File: config.mk
export PLATFORM = asap7
export DESIGN_NAME = data_fresh_tx
export DESIGN_NICKNAME = d
export VERILOG_FILES = /design/src/rtl/dft_tx_pkg.sv /design/src/rtl/data_fresh_tx_buf.sv /design/src/rtl/data_fresh_tx.sv
export SDC_FILE = /design/constraint.sdc
export NUM_CORES = 1
export LEC_CHECK = 0
export BUFFER_PORTS_ARGS = -buffer_cell BUFx4_ASAP7_75t_R
export CAP_MARGIN = 30
export CORE_AREA = 1 1 7.5 7.7
export CORNER = WC
export CTS_BUF_LIST = BUFx8_ASAP7_75t_R
export DETAILED_ROUTE_END_ITERATION = 8
export DIE_AREA = 0 0 8.5 8.7
export SLEW_MARGIN = 20
export SYNTH_ARGS = -nofsm -noshare
export SYNTH_HDL_FRONTEND = slang
export SYNTH_HIERARCHICAL = 1
export SYNTH_MINIMUM_KEEP_SIZE = 0
export SYNTH_SLANG_ARGS = --single-unit
File: constraint.sdc
# times in ps, capacitances in fF
create_clock -name clk -period 280 [get_ports clk]
set_input_delay 14 -clock clk [delete_from_list [all_inputs] [get_ports clk]]
set_output_delay 14 -clock clk [all_outputs]
set_load 3 [all_outputs]
File: src/rtl/dft_tx_pkg.sv
// Shared definitions for the data-fresh transmitter: state encoding and default strobe timing.
package dft_tx_pkg;

   localparam logic [1:0] ST_IDLE  = 2'd0;
   localparam logic [1:0] ST_SETUP = 2'd1;
   localparam logic [1:0] ST_HIGH  = 2'd2;
   localparam logic [1:0] ST_GAP   = 2'd3;

   localparam int DFT_HIGH_CYC_DEF = 4;
   localparam int DFT_LOW_CYC_DEF  = 2;

   typedef enum logic [1:0] {
      S_IDLE  = ST_IDLE,
      S_SETUP = ST_SETUP,
      S_HIGH  = ST_HIGH,
      S_GAP   = ST_GAP
   } state_t;

   function automatic int max2(input int a, input int b);
      return (a > b) ? a : b;
   endfunction

endpackage

File: src/rtl/data_fresh_tx_buf.sv
// One-entry holding register with full flag; lets the next word wait while a strobe is in flight.
module data_fresh_tx_buf
   import dft_tx_pkg::*;
#(
   parameter int DATA_W = 8
) (
   input  logic              clk,
   input  logic              rstn,
   input  logic              wr,
   input  logic [DATA_W-1:0] wr_data,
   input  logic              pop,
   output logic [DATA_W-1:0] rd_data,
   output logic              full
);

   always_ff @(posedge clk) begin
      if (!rstn)
         full <= 1'b0;
      else if (wr)
         full <= 1'b1;
      else if (pop)
         full <= 1'b0;
   end

   // NOTE: the storage register has no reset; it is only ever read while full is set.
   always_ff @(posedge clk) begin
      if (wr)
         rd_data <= wr_data;
   end

endmodule

File: src/rtl/data_fresh_tx.sv
// Data-fresh strobe transmitter: holds a word on data_out, then pulses fresh once per word.
// Optional one-entry input buffer enabled by defining DATA_FRESH_TX_BUF_EN.
module data_fresh_tx
   import dft_tx_pkg::*;
#(
   parameter int DATA_W   = 8,
   parameter int HIGH_CYC = DFT_HIGH_CYC_DEF,
   parameter int LOW_CYC  = DFT_LOW_CYC_DEF
) (
   input  logic              clk,
   input  logic              rstn,
   input  logic [DATA_W-1:0] in_data,
   input  logic              in_valid,
   output logic              in_ready,
   output logic [DATA_W-1:0] data_out,
   output logic              fresh,
   output logic              busy
);

   localparam int CNT_W = $clog2(max2(HIGH_CYC, LOW_CYC) + 1);
   localparam logic [CNT_W-1:0] HIGH_LOAD = CNT_W'(HIGH_CYC - 1);
   localparam logic [CNT_W-1:0] LOW_LOAD  = CNT_W'(LOW_CYC - 1);

   generate
      if (HIGH_CYC < 1 || LOW_CYC < 1) begin : g_param_err
         $error("data_fresh_tx: HIGH_CYC and LOW_CYC must both be >= 1");
      end
   endgenerate

   state_t            state;
   logic [CNT_W-1:0]  cnt;
   logic              xfer;
   logic              gap_end;
   logic              load_new;
   logic              load_buf;
   logic              buf_full;
   logic [DATA_W-1:0] buf_data;

   assign xfer    = in_valid && in_ready;
   assign gap_end = (state == S_GAP) && (cnt == '0);

`ifdef DATA_FRESH_TX_BUF_EN
   logic buf_wr;
   logic buf_pop;

   assign in_ready = rstn && !buf_full;
   // A transfer on the GAP-end edge implies an empty buffer, so that word goes straight to data_out.
   assign buf_wr   = xfer && (state != S_IDLE) && !gap_end;
   assign buf_pop  = gap_end && buf_full;

   data_fresh_tx_buf #(
      .DATA_W (DATA_W)
   ) u_buf (
      .clk     (clk),
      .rstn    (rstn),
      .wr      (buf_wr),
      .wr_data (in_data),
      .pop     (buf_pop),
      .rd_data (buf_data),
      .full    (buf_full)
   );
`else
   assign in_ready = rstn && (state == S_IDLE);
   assign buf_full = 1'b0;
   assign buf_data = '0;
`endif

   assign load_new = xfer && ((state == S_IDLE) || gap_end);
   assign load_buf = gap_end && buf_full;
   assign busy     = (state != S_IDLE) || buf_full;

   // NOTE: all state and registered outputs use non-blocking assignments so every
   // branch below reads the pre-edge values of state and cnt.
   always_ff @(posedge clk) begin
      if (!rstn) begin
         state    <= S_IDLE;
         cnt      <= '0;
         fresh    <= 1'b0;
         data_out <= '0;
      end else begin
         if (load_new)
            data_out <= in_data;
         else if (load_buf)
            data_out <= buf_data;

         case (state)
            S_IDLE: begin
               if (load_new)
                  state <= S_SETUP;
            end
            S_SETUP: begin
               state <= S_HIGH;
               cnt   <= HIGH_LOAD;
               fresh <= 1'b1;
            end
            S_HIGH: begin
               if (cnt == '0) begin
                  state <= S_GAP;
                  cnt   <= LOW_LOAD;
                  fresh <= 1'b0;
               end else begin
                  cnt <= cnt - CNT_W'(1);
               end
            end
            S_GAP: begin
               if (cnt == '0)
                  state <= (load_new || load_buf) ? S_SETUP : S_IDLE;
               else
                  cnt <= cnt - CNT_W'(1);
            end
            default: state <= S_IDLE;
         endcase
      end
   end

endmodule

## Word-level counts from Yosys, hierarchy flattened

Cells that the tools add are included.

| storage, ports and cells | value |
|---|---|
| bits in registers | 14 |
| output and inout port bits | 11 |
| logic and storage cells | 36 |

| cells by class | value |
|---|---|
| add/sub/neg operators | 1 |
| eq/ne operators | 7 |
| multiplexer cells | 11 |
| reduce and logical (&&, ||, !) cells | 13 |

Operator list:

| cell | count |
|---|---|
| case mux 3 bit (3 select lines) | 1 |
| 2-to-1 mux 8 bit | 1 |
| case mux 2 bit (4 select lines) | 1 |
| 2-to-1 mux 2 bit | 3 |
| 2-to-1 mux 3 bit | 2 |
| != test 2 bit, second input constant | 3 |
| equality test 2 bit, second input constant | 2 |
| logical AND 1 bit | 4 |
| AND reduction 2 bit | 2 |
| nonzero test 2 bit | 2 |
| logical NOT 3 bit | 1 |
| AND reduction 3 bit | 1 |
| nonzero test 3 bit | 1 |
| subtractor 3 x 1 -> 3 bit, second input constant | 1 |
| equality test 2 x 1 -> 1 bit, second input constant | 1 |
| logical NOT 2 bit | 1 |
| 2-to-1 mux 1 bit | 2 |
| != test 2 x 1 -> 1 bit, second input constant | 1 |
| case mux 1 bit (2 select lines) | 1 |
| logical OR 1 bit | 1 |

## Depth between registers and ports, before layout

Gate-level depths: netlist (run 1).

| logic depth | value |
|---|---|
| depth after elaboration | 7 |
| depth in mapped cells | 6 |

## Least setup slack after synthesis (run 1)

No wires, ideal clock.

| timing | value |
|---|---|
| kind | register to register |
| start point | reg state[0] |
| end point | reg data_out[5] |
| arrival time | 288.8 ps |
| data required time | 270.8 ps |
| slack | -18.0 ps |
| stages on the path, launching flop included | 6 |
| path buffers | 2 |
| clock period less this slack | 298.0 ps |
| cells stage by stage | DFFHQNx1 -> AND4x2 -> BUFx12f -> BUFx12f -> NOR3x1 -> AO21x2 |

| on the way | value |
|---|---|
| cells in the longest elaborated chain, start to end | 4 |
| elaborated cells on any way between the ends | 7 |

RTL lines:

| what | line | source |
|---|---|---|
| start: declaration | data_fresh_tx.sv:30 | `state_t state;` |
| start signal: assignment | data_fresh_tx.sv:107 | `state <= (load_new \|\| load_buf) ? S_SETUP : S_IDLE;` |
| equality test 2 bit or logical NOT 2 bit (tied branches) | data_fresh_tx.sv:40, data_fresh_tx.sv:63, data_fresh_tx.sv:68 |  |
| logical AND 1 bit (on tied branches) | data_fresh_tx.sv:40, data_fresh_tx.sv:63 |  |
| logical OR 1 bit or logical AND 1 bit (tied branches) | data_fresh_tx.sv:68, data_fresh_tx.sv:39 |  |
| logical AND 1 bit (*) | data_fresh_tx.sv:68 | `assign load_new = xfer && ((state == S_IDLE) \|\| gap_end);` |
| end signal: assignment | data_fresh_tx.sv:82 | `data_out <= in_data;` |
| end signal: assignment | data_fresh_tx.sv:84 | `data_out <= buf_data;` |
| end: declaration | data_fresh_tx.sv:15 | `output logic [DATA_W-1:0] data_out,` |

Mark *: on every way between the ends. The rest lies on a longest branch, timed or not.
A chain may end at the register's enable or synchronous reset.

## Worst setup path in the final report (run 1)

| timing | value |
|---|---|
| start point | reg state[1] |
| end point | out in_ready |

| on the way | value |
|---|---|
| cells in the longest elaborated chain, start to end | 2 |

RTL lines:

| what | line | source |
|---|---|---|
| logical NOT 2 bit | data_fresh_tx.sv:63 | `assign in_ready = rstn && (state == S_IDLE);` |
| logical AND 1 bit | data_fresh_tx.sv:63 |  |
| end: declaration | data_fresh_tx.sv:14 | `output logic in_ready,` |

Every way passes these cells.

==> flow_summary.ini, run 1 <==
[setup_path]
reg2reg_slack_ps = 9
crit_type = flip-flop to primary output
worst-r2r-cell-count = 4
start_kind = flip-flop
critPathMaxFanout = 4
cp_data_arrival_time_ps = 265
rr_startpoint = state[1]
critPathRequiredTime_ps = 266
timing.rr.end = data_out[5]
end_kind = primary output

[yosys]
yosys.area_share.simple_pct = 21.8
ys_ff_latch = 14
synth_comb_area_leader = compound AO/OA/AOI/OAI gates
synth.distinct_cells = 19
syn_area_sq_um = 10.2
yosysWarnings = 32
synth-xor-area-share_pct = 0
synth.avg_cell_area_sq_um = 0.140
synth_seq_area_share_pct = 39.9
synth_fp_nets = 84
synthCells = 73
synth-compound-area-share_pct = 23.8
synthAdderAreaFrac_pct = 0

[route]
route.m3.wl_um = 87
drt-m2-wl_um = 70
routed_wirelength_um = 187
wl_m4_um = 23
drc = 0
first_iter_violations = 4
vias_per_cell = 4.75
first_pass_iters = 2
routed.top_layer = M5
ant_nets = 0
avgRoutedWirePerCell_um = 1.22
vias = 727

[die]
die_x_um = 8.50
floorplan.initialDensity_pct = 24.6
die_y_um = 8.70
num_rows = 24
core_sq_um = 41.6
die-area_sq_um = 74.0
top_level_ports = 22

[timing]
timing.fmax_mhz = 3580
worstMarginPinSlew_ps = 79.2
finalCritPeriodShare_pct = 99.6
period_minus_slack_ps = 279
setup_violations = 0
finalWorstSetupSlack_ps = 1.03
maxSlewViolCount = 0
skew_ps = 1.49
relSlewSlack_pct = 75.2
rsz0062_at_grt = yes
fin_tns_setup_ps = 0
hold_viol = 0

[outcome]
status = finished, final reports clean

[final_layout]
nets = 117
num_antenna_cells = 0
drive_gt1_share_pct = 50.5
area_delta_synth_final_pct = 43.6
layout.cells.non_filler = 153
fillers = 205

[power]
irDropWorstVdd_uv = 2890
total_power_w = 0.000164
leakage_nw = 189
power.density_mw_per_mm2 = 11100

[grt]
overflow = 0
grt_pass1_wl_um = 322
grt_max_degree = 17
grt_pass1_vias = 774
track_usage_pct = 3.49

[clocking]
root_buffer = BUFx8
clk_pin_slew_ps = 19
cts_tree = done
numCtsBuffers = 3
cts_buffer_depth = 2
htree_levels = 1
insertion_delay_ps = 61
clock-sinks = 14

[worst_hold_path]
hp-class = primary input to flip-flop
min_path_cells = 2
worstHoldStart = rstn
worstHoldEndpoint = state[1]

[placed_design]
portBuffers = 21
place_inst = 141
place_congestion = 0.488
dpl_worst_slack_ps = 13.7
hpwl_um = 142

[run]
cap_violations = 0
==> worst max-delay path by stage <==
| stage | from | endpoint | slack (ps) | cells after the start |
|---|---|---|---|---|
| 2_1_floorplan | state[0] | data_out[5] | -14 | 5 |
| 3_3_place_gp | state[1] | data_out[5] | 18 | 4 |
| 3_5_place_dp | state[1] | data_out[5] | 14 | 4 |
| 4_1_cts | state[1] | in_ready | 0.8 | 3 |
| 5_1_grt | state[1] | in_ready | -6 | 3 |
| 6_report | state[1] | in_ready | 1 | 3 |
==> routing by layer <==
metal  global-route usage (%)  vias to the layer above
M2                       6.98                      374
M4                       2.86                       10
M5                      0.985                        0
M7                          0                        -
M6                          0                        0
M3                       6.40                       36
M1                          -                      307
==> layout by cell type, fill, tap and decap left out, types with 3 or more instances in the layout <==
cell	n
OA21x2	6
AO21x1	7
DFFHQNx1	14
BUFx8	4
OA31x2	3
BUFx2	9
INVx1	14
AND3x1	3
BUFx4	19
NOR3x1	8
==> critical path, stage by stage, from the launching register on <==
cell and delay [ps]:
DFFHQNx1 91, BUFx3 41, AND3x1 42, BUFx6f 29
==> metrics by stage <==
| step | hold slack (ps) | utilization, % | cell area [sq um] |
|---|---|---|---|
| final | 3.28 | 35.3 | 14.7 |
| after global routing | 2.01 | 35.3 | 14.7 |
| after CTS | 2.95 | 35.2 | 14.7 |
| after detailed placement | 63.9 | 32.0 | 13.3 |
| after global placement | 63.4 | 32.0 | 13.3 |
| after floorplan | 26.0 | - | 10.2 |
==> synthesized netlist by cell type (all sizes together) <==
library cell | number | area (sq um)
INV | 15 | 0.671
DFFHQN | 14 | 4.08
AO21 | 9 | 0.816
NOR3 | 8 | 1.28
OA21 | 6 | 0.612
BUF | 5 | 0.816
AND3 | 3 | 0.262
AND4 | 3 | 0.321
OA31 | 3 | 0.656
NAND2 | 2 | 0.175
OA211 | 2 | 0.233
AND2 | 1 | 0.0875
OAI21 | 1 | 0.117
OR4 | 1 | 0.102
==> registers in the layout, summed over array words and instances, names as in the netlist <==
register  cells
data_out      8
cnt           3
state         2
fresh         1
==> final cells by class <==
type                    count  area, sq um  area share, %
repair buffers             33         3.18           21.6
clock buffers               4        0.700           4.76
inverters                  15        0.671           4.56
well taps                  48         1.40           9.52
multi-input cells          39         4.67           31.7
flip-flops and latches     14         4.08           27.8
==> repair_timing <==
item / 4_1_cts / 5_1_grt
pin swaps: 0 / 0
hold endpoints to repair: 6 / 0
setup buffers: 2 / 0
setup endpoints to repair: 2 / 2
hold buffers: 6 / 0
resized for setup: 3 / 1
==> cell families (layout without fill, tap and decap cells) <==
family	count (synthesis)	in the layout
compound gates	21	21
buf+inv	20	52
simple gates	18	18
flops	14	14
==> power breakdown <==
part | switching [W] | internal [W] | total, W | leakage, nW
Combinational | 0.0000220 | 0.0000264 | 0.0000486 | 137
Clock | 0.0000159 | 0.0000377 | 0.0000537 | 13.2
Sequential | 0.00000520 | 0.0000562 | 0.0000614 | 38.2
No activity file was read; power rests on OpenSTA's default activity.
==> run 2: changes to the inputs <==
--- a/config.mk
+++ b/config.mk
@@ -12,6 +12,7 @@
 export CTS_BUF_LIST = BUFx8_ASAP7_75t_R
 export DETAILED_ROUTE_END_ITERATION = 8
 export DIE_AREA = 0 0 8.5 8.7
+export PLACE_DENSITY = 0.57
 export SLEW_MARGIN = 20
 export SYNTH_ARGS = -nofsm -noshare
 export SYNTH_HDL_FRONTEND = slang
==> flow_summary.ini, run 2 (synthesized netlist as in run 1, its figures left out) <==
[die]
die_y_um = 8.70
num_rows = 24
top_level_ports = 22
floorplan.initialDensity_pct = 24.6
core_sq_um = 41.6
die-area_sq_um = 74.0
die_x_um = 8.50

[timing]
timing.fmax_mhz = 3690
worstMarginPinSlew_ps = 81.9
period_minus_slack_ps = 271
finalCritPeriodShare_pct = 96.8
relSlewSlack_pct = 74.4
maxSlewViolCount = 0
setup_violations = 0
holdWs_ps = 2.38
hold_viol = 0
skew_ps = 1.56
fin_tns_setup_ps = 0
rsz0062_at_grt = no

[power]
clockPowerShare_pct = 33.0
leakage_nw = 188
seq_power_share_pct = 37.5
p_sw_share_pct = 26.3
power.density_mw_per_mm2 = 11200
power_frac_comb_pct = 29.5
irDropWorstVdd_uv = 2670
total_power_w = 0.000163
switchingPower_w = 0.0000429
p_int_w = 0.000120

[grt]
grt_max_degree = 17
grt_pass1_wl_um = 308
track_usage_pct = 3.39
grt_pass1_vias = 692
overflow = 0

[clocking]
htree_levels = 1
clk_pin_slew_ps = 19
clock-sinks = 14
numCtsBuffers = 3
cts_buffer_depth = 2
cts_tree = done
root_buffer = BUFx8
insertion_delay_ps = 61

[final_layout]
nets = 116
mostFrequentLayoutCell = BUFx4
num_antenna_cells = 0
seqCellArea_sq_um = 4.08
area_delta_synth_final_pct = 43.0
multiInputGateArea_sq_um = 4.67
fillers = 199
top_regs = data_out x8, cnt x3, state x2
drive_gt1_share_pct = 50.0
layout_common_cells = BUFx4 (20), INVx1 (14), DFFHQNx1 (14)
top_register = data_out
largest_reg_flops = 8
utilization_pct = 35.2
fin_area_sq_um = 14.6

[route]
vias_per_cell = 4.76
vias = 724
drc = 0
ant_nets = 0
avgRoutedWirePerCell_um = 1.25
routed_wirelength_um = 190
first_pass_iters = 3
first_iter_violations = 3

[placed_design]
place_congestion = 0.493
hpwl_um = 145
portBuffers = 21
post_dp_cell_area_sq_um = 13.3

[setup_path]
end_kind = primary output
worstSetupStartpoint = state[1]
cp_data_arrival_time_ps = 257
critPathRequiredTime_ps = 266
crit_type = flip-flop to primary output
rr_startpoint = state[1]
start_kind = flip-flop
critPathMaxFanout = 7
reg2reg_slack_ps = 18

[outcome]
status = finished, final reports clean

[worst_hold_path]
worstHoldStart = rstn
hp-class = primary input to flip-flop

[run]
cap_violations = 0
==> run 2: power groups by stage <==
| stage | combinational [W] | sequential, W | clock (W) |
|---|---|---|---|
| 2_1_floorplan | 0.0000333 | 0.0000630 | 0 |
| 3_3_place_gp | 0.0000456 | 0.0000625 | 0 |
| 3_5_place_dp | 0.0000456 | 0.0000626 | 0 |
| 4_1_cts | 0.0000471 | 0.0000613 | 0.0000550 |
| 5_1_grt | 0.0000504 | 0.0000616 | 0.0000565 |
| 6_report | 0.0000482 | 0.0000613 | 0.0000538 |
==> run 2: layout make-up <==
| class | count | share of cell area, % |
|---|---|---|
| inverter | 15 | 4.58 |
| sequential | 14 | 27.9 |
| tap | 48 | 9.56 |
| clock buffer | 4 | 4.78 |
| multi-input combinational | 39 | 31.9 |
| timing repair buffer | 32 | 21.3 |
==> run 2: path summary, 6_finish.rpt <==
| path | to | depth (start not counted) |
|---|---|---|
| setup / recovery | in_ready | 3 |
| hold / removal | state[1] | 2 |
| setup reg to reg | data_out[6] | 4 |
| hold reg to reg | data_out[4] | 2 |
==> run 2: per-layer routing <==
metal  vias up  track usage (%)  wire length, um
M1         305                -                -
M2         374             7.60               83
M3          39             5.72               79
M4           6             2.68               24
M5           0            0.811                3
M6           0                0                0
M7           -                0                0
==> run 2: through the flow <==
step | setup slack [ps] | cells
3_3_place_gp | 19.3 | 140
5_1_grt | 0.794 | 152
2_1_floorplan | -13.8 | 73
4_1_cts | 0.782 | 150
6_report | 9.06 | 152
3_5_place_dp | 14.1 | 140
==> run 2: worst max-delay path, cell delays in order, from the launching register on <==
cell and delay [ps]:
DFFHQNx1 84, BUFx6f 36, AND3x1 36, BUFx4 39
==> run 2: repair_timing <==
action	CTS	global route
setup endpoints to repair	2	2
gates cloned	0	0
gates resized for setup	1	1
setup buffers	0	2
pin swaps	0	0
hold buffers	6	0
endpoints found under the hold margin	6	0
==> run 3: changes to the inputs <==
--- a/config.mk
+++ b/config.mk
@@ -12,6 +12,7 @@
 export CTS_BUF_LIST = BUFx8_ASAP7_75t_R
 export DETAILED_ROUTE_END_ITERATION = 8
 export DIE_AREA = 0 0 8.5 8.7
+export HOLD_SLACK_MARGIN = 6.0
 export PLACE_DENSITY = 0.57
 export SLEW_MARGIN = 20
 export SYNTH_ARGS = -nofsm -noshare
==> constraint.sdc (replaced) <==
# times in ps, capacitances in fF
create_clock -name clk -period 240 [get_ports clk]
set_input_delay 12 -clock clk [delete_from_list [all_inputs] [get_ports clk]]
set_output_delay 12 -clock clk [all_outputs]
set_load 3 [all_outputs]
==> flow_summary.ini, run 3 (synthesized netlist as in run 1, its figures left out) <==
[outcome]
violations = negative setup slack
status = complete, but fails checks

[timing]
timing.fmax_mhz = 3520
setup_violations = 16
finalCritPeriodShare_pct = 118
maxSlewViolCount = 0
period_minus_slack_ps = 284
worstMarginPinSlew_ps = 83.3
relSlewSlack_pct = 74.0
hold_viol = 0
rsz0062_at_grt = yes
skew_ps = 1.49
finalWorstSetupSlack_ps = -44.1

[final_layout]
multiInputGateArea_sq_um = 4.72
layout.cells.non_filler = 164
drive_gt1_share_pct = 57.8
layout_common_cells = BUFx4 (19), BUFx2 (16), DFFHQNx1 (14)
fin_area_sq_um = 15.8
top_register = data_out
mostFrequentLayoutCell = BUFx4
fillers = 197
largest_reg_flops = 8
utilization_pct = 37.9
nets = 128
num_antenna_cells = 0
seqCellArea_sq_um = 4.08
area_delta_synth_final_pct = 54.3
top_regs = data_out x8, cnt x3, state x2

[placed_design]
place_inst = 146
hpwl_um = 145
post_dp_cell_area_sq_um = 13.8
portBuffers = 21
place_congestion = 0.488

[clocking]
cts_buffer_depth = 2
insertion_delay_ps = 61
numCtsBuffers = 3
root_buffer = BUFx8
clock-sinks = 14
htree_levels = 1
cts_tree = done
clk_pin_slew_ps = 19

[die]
top_level_ports = 22
die_y_um = 8.70
floorplan.initialDensity_pct = 24.6
die_x_um = 8.50
core_sq_um = 41.6
die-area_sq_um = 74.0
num_rows = 24

[route]
drc = 0
first_iter_violations = 6
vias = 743
ant_nets = 0
routed_wirelength_um = 193
avgRoutedWirePerCell_um = 1.18
first_pass_iters = 2
vias_per_cell = 4.53

[grt]
grt_pass1_vias = 764
overflow = 0
grt_max_degree = 9
grt_pass1_wl_um = 332
track_usage_pct = 3.50

[worst_hold_path]
hp-class = primary input to flip-flop

[setup_path]
cp_data_arrival_time_ps = 272
critPathRequiredTime_ps = 228
critPathMaxFanout = 3
crit_type = flip-flop to primary output
start_kind = flip-flop
end_kind = primary output

[power]
power.density_mw_per_mm2 = 12700
irDropWorstVdd_uv = 2890
p_int_w = 0.000148
p_sw_share_pct = 26.3
seq_power_share_pct = 35.5
power_frac_comb_pct = 33.2
leakage_nw = 210
clockPowerShare_pct = 31.3
switchingPower_w = 0.0000530

[run]
cap_violations = 0
run 3: cell count changes in the layout (fill, tap and decap cells not counted), sizes merged:
cell / before / now
BUF: 36 / 48
run 3: repair_timing:
item	CTS	global route
hold buffers	8	0
setup buffers	5	0
setup endpoints to repair	14	16
endpoints found under the hold margin	8	0
pin swaps	1	0
resized for setup	10	0
cloned	1	0
run 3: worst max-delay path: stages (launching register included):
cell and delay [ps]:
DFFHQNx1 80, BUFx3 38, BUFx6f 25, AND3x1 39, BUFx6f 29
run 3: area by class of cell:
| type | instances | share of cell area (%) |
|---|---|---|
| Inverter | 15 | 4.43 |
| Tap cell | 48 | 8.86 |
| Multi-Input combinational cell | 39 | 29.9 |
| Sequential cell | 14 | 25.9 |
| Timing Repair Buffer | 44 | 26.5 |
| Clock buffer | 4 | 4.43 |
run 3: per-layer routing:
metal | global-route usage, % | up-vias | wire [um]
M1 | - | 329 | -
M2 | 7.76 | 368 | 81
M3 | 6.45 | 43 | 81
M4 | 2.62 | 3 | 27
M5 | 0.348 | 0 | 2
M6 | 0 | 0 | 0
M7 | 0 | - | 0
run 3: path summary, 6_finish.rpt:
kind / slack [ps] / cells past startpoint / start / end
min reg2reg: 106 / 2 / data_out[0] / data_out[0]
max reg2reg: -41 / 5 / state[1] / cnt[1]
min: 21 / 3 / in_data[0] / data_out[0]
max: -44 / 4 / state[1] / in_ready
run 3: power by group through the flow:
stage	logic, W	registers (W)	clock network (W)
after floorplan	0.0000390	0.0000736	0
after global placement	0.0000570	0.0000730	0
after detailed placement	0.0000574	0.0000729	0
after CTS	0.0000674	0.0000714	0.0000641
after global routing	0.0000698	0.0000719	0.0000657
final	0.0000669	0.0000714	0.0000630
run 3: per-stage QoR:
stage                     TNS (ps)  hold slack [ps]  setup WS (ps)  total power (W)
after floorplan               -400             24.0          -53.8         0.000113
after global placement        -136             61.4          -24.2         0.000130
after detailed placement      -135             62.0          -20.6         0.000130
after CTS                     -481             21.4          -43.9         0.000203
after global routing          -634             21.6          -50.7         0.000207
final                         -492             21.3          -44.1         0.000201
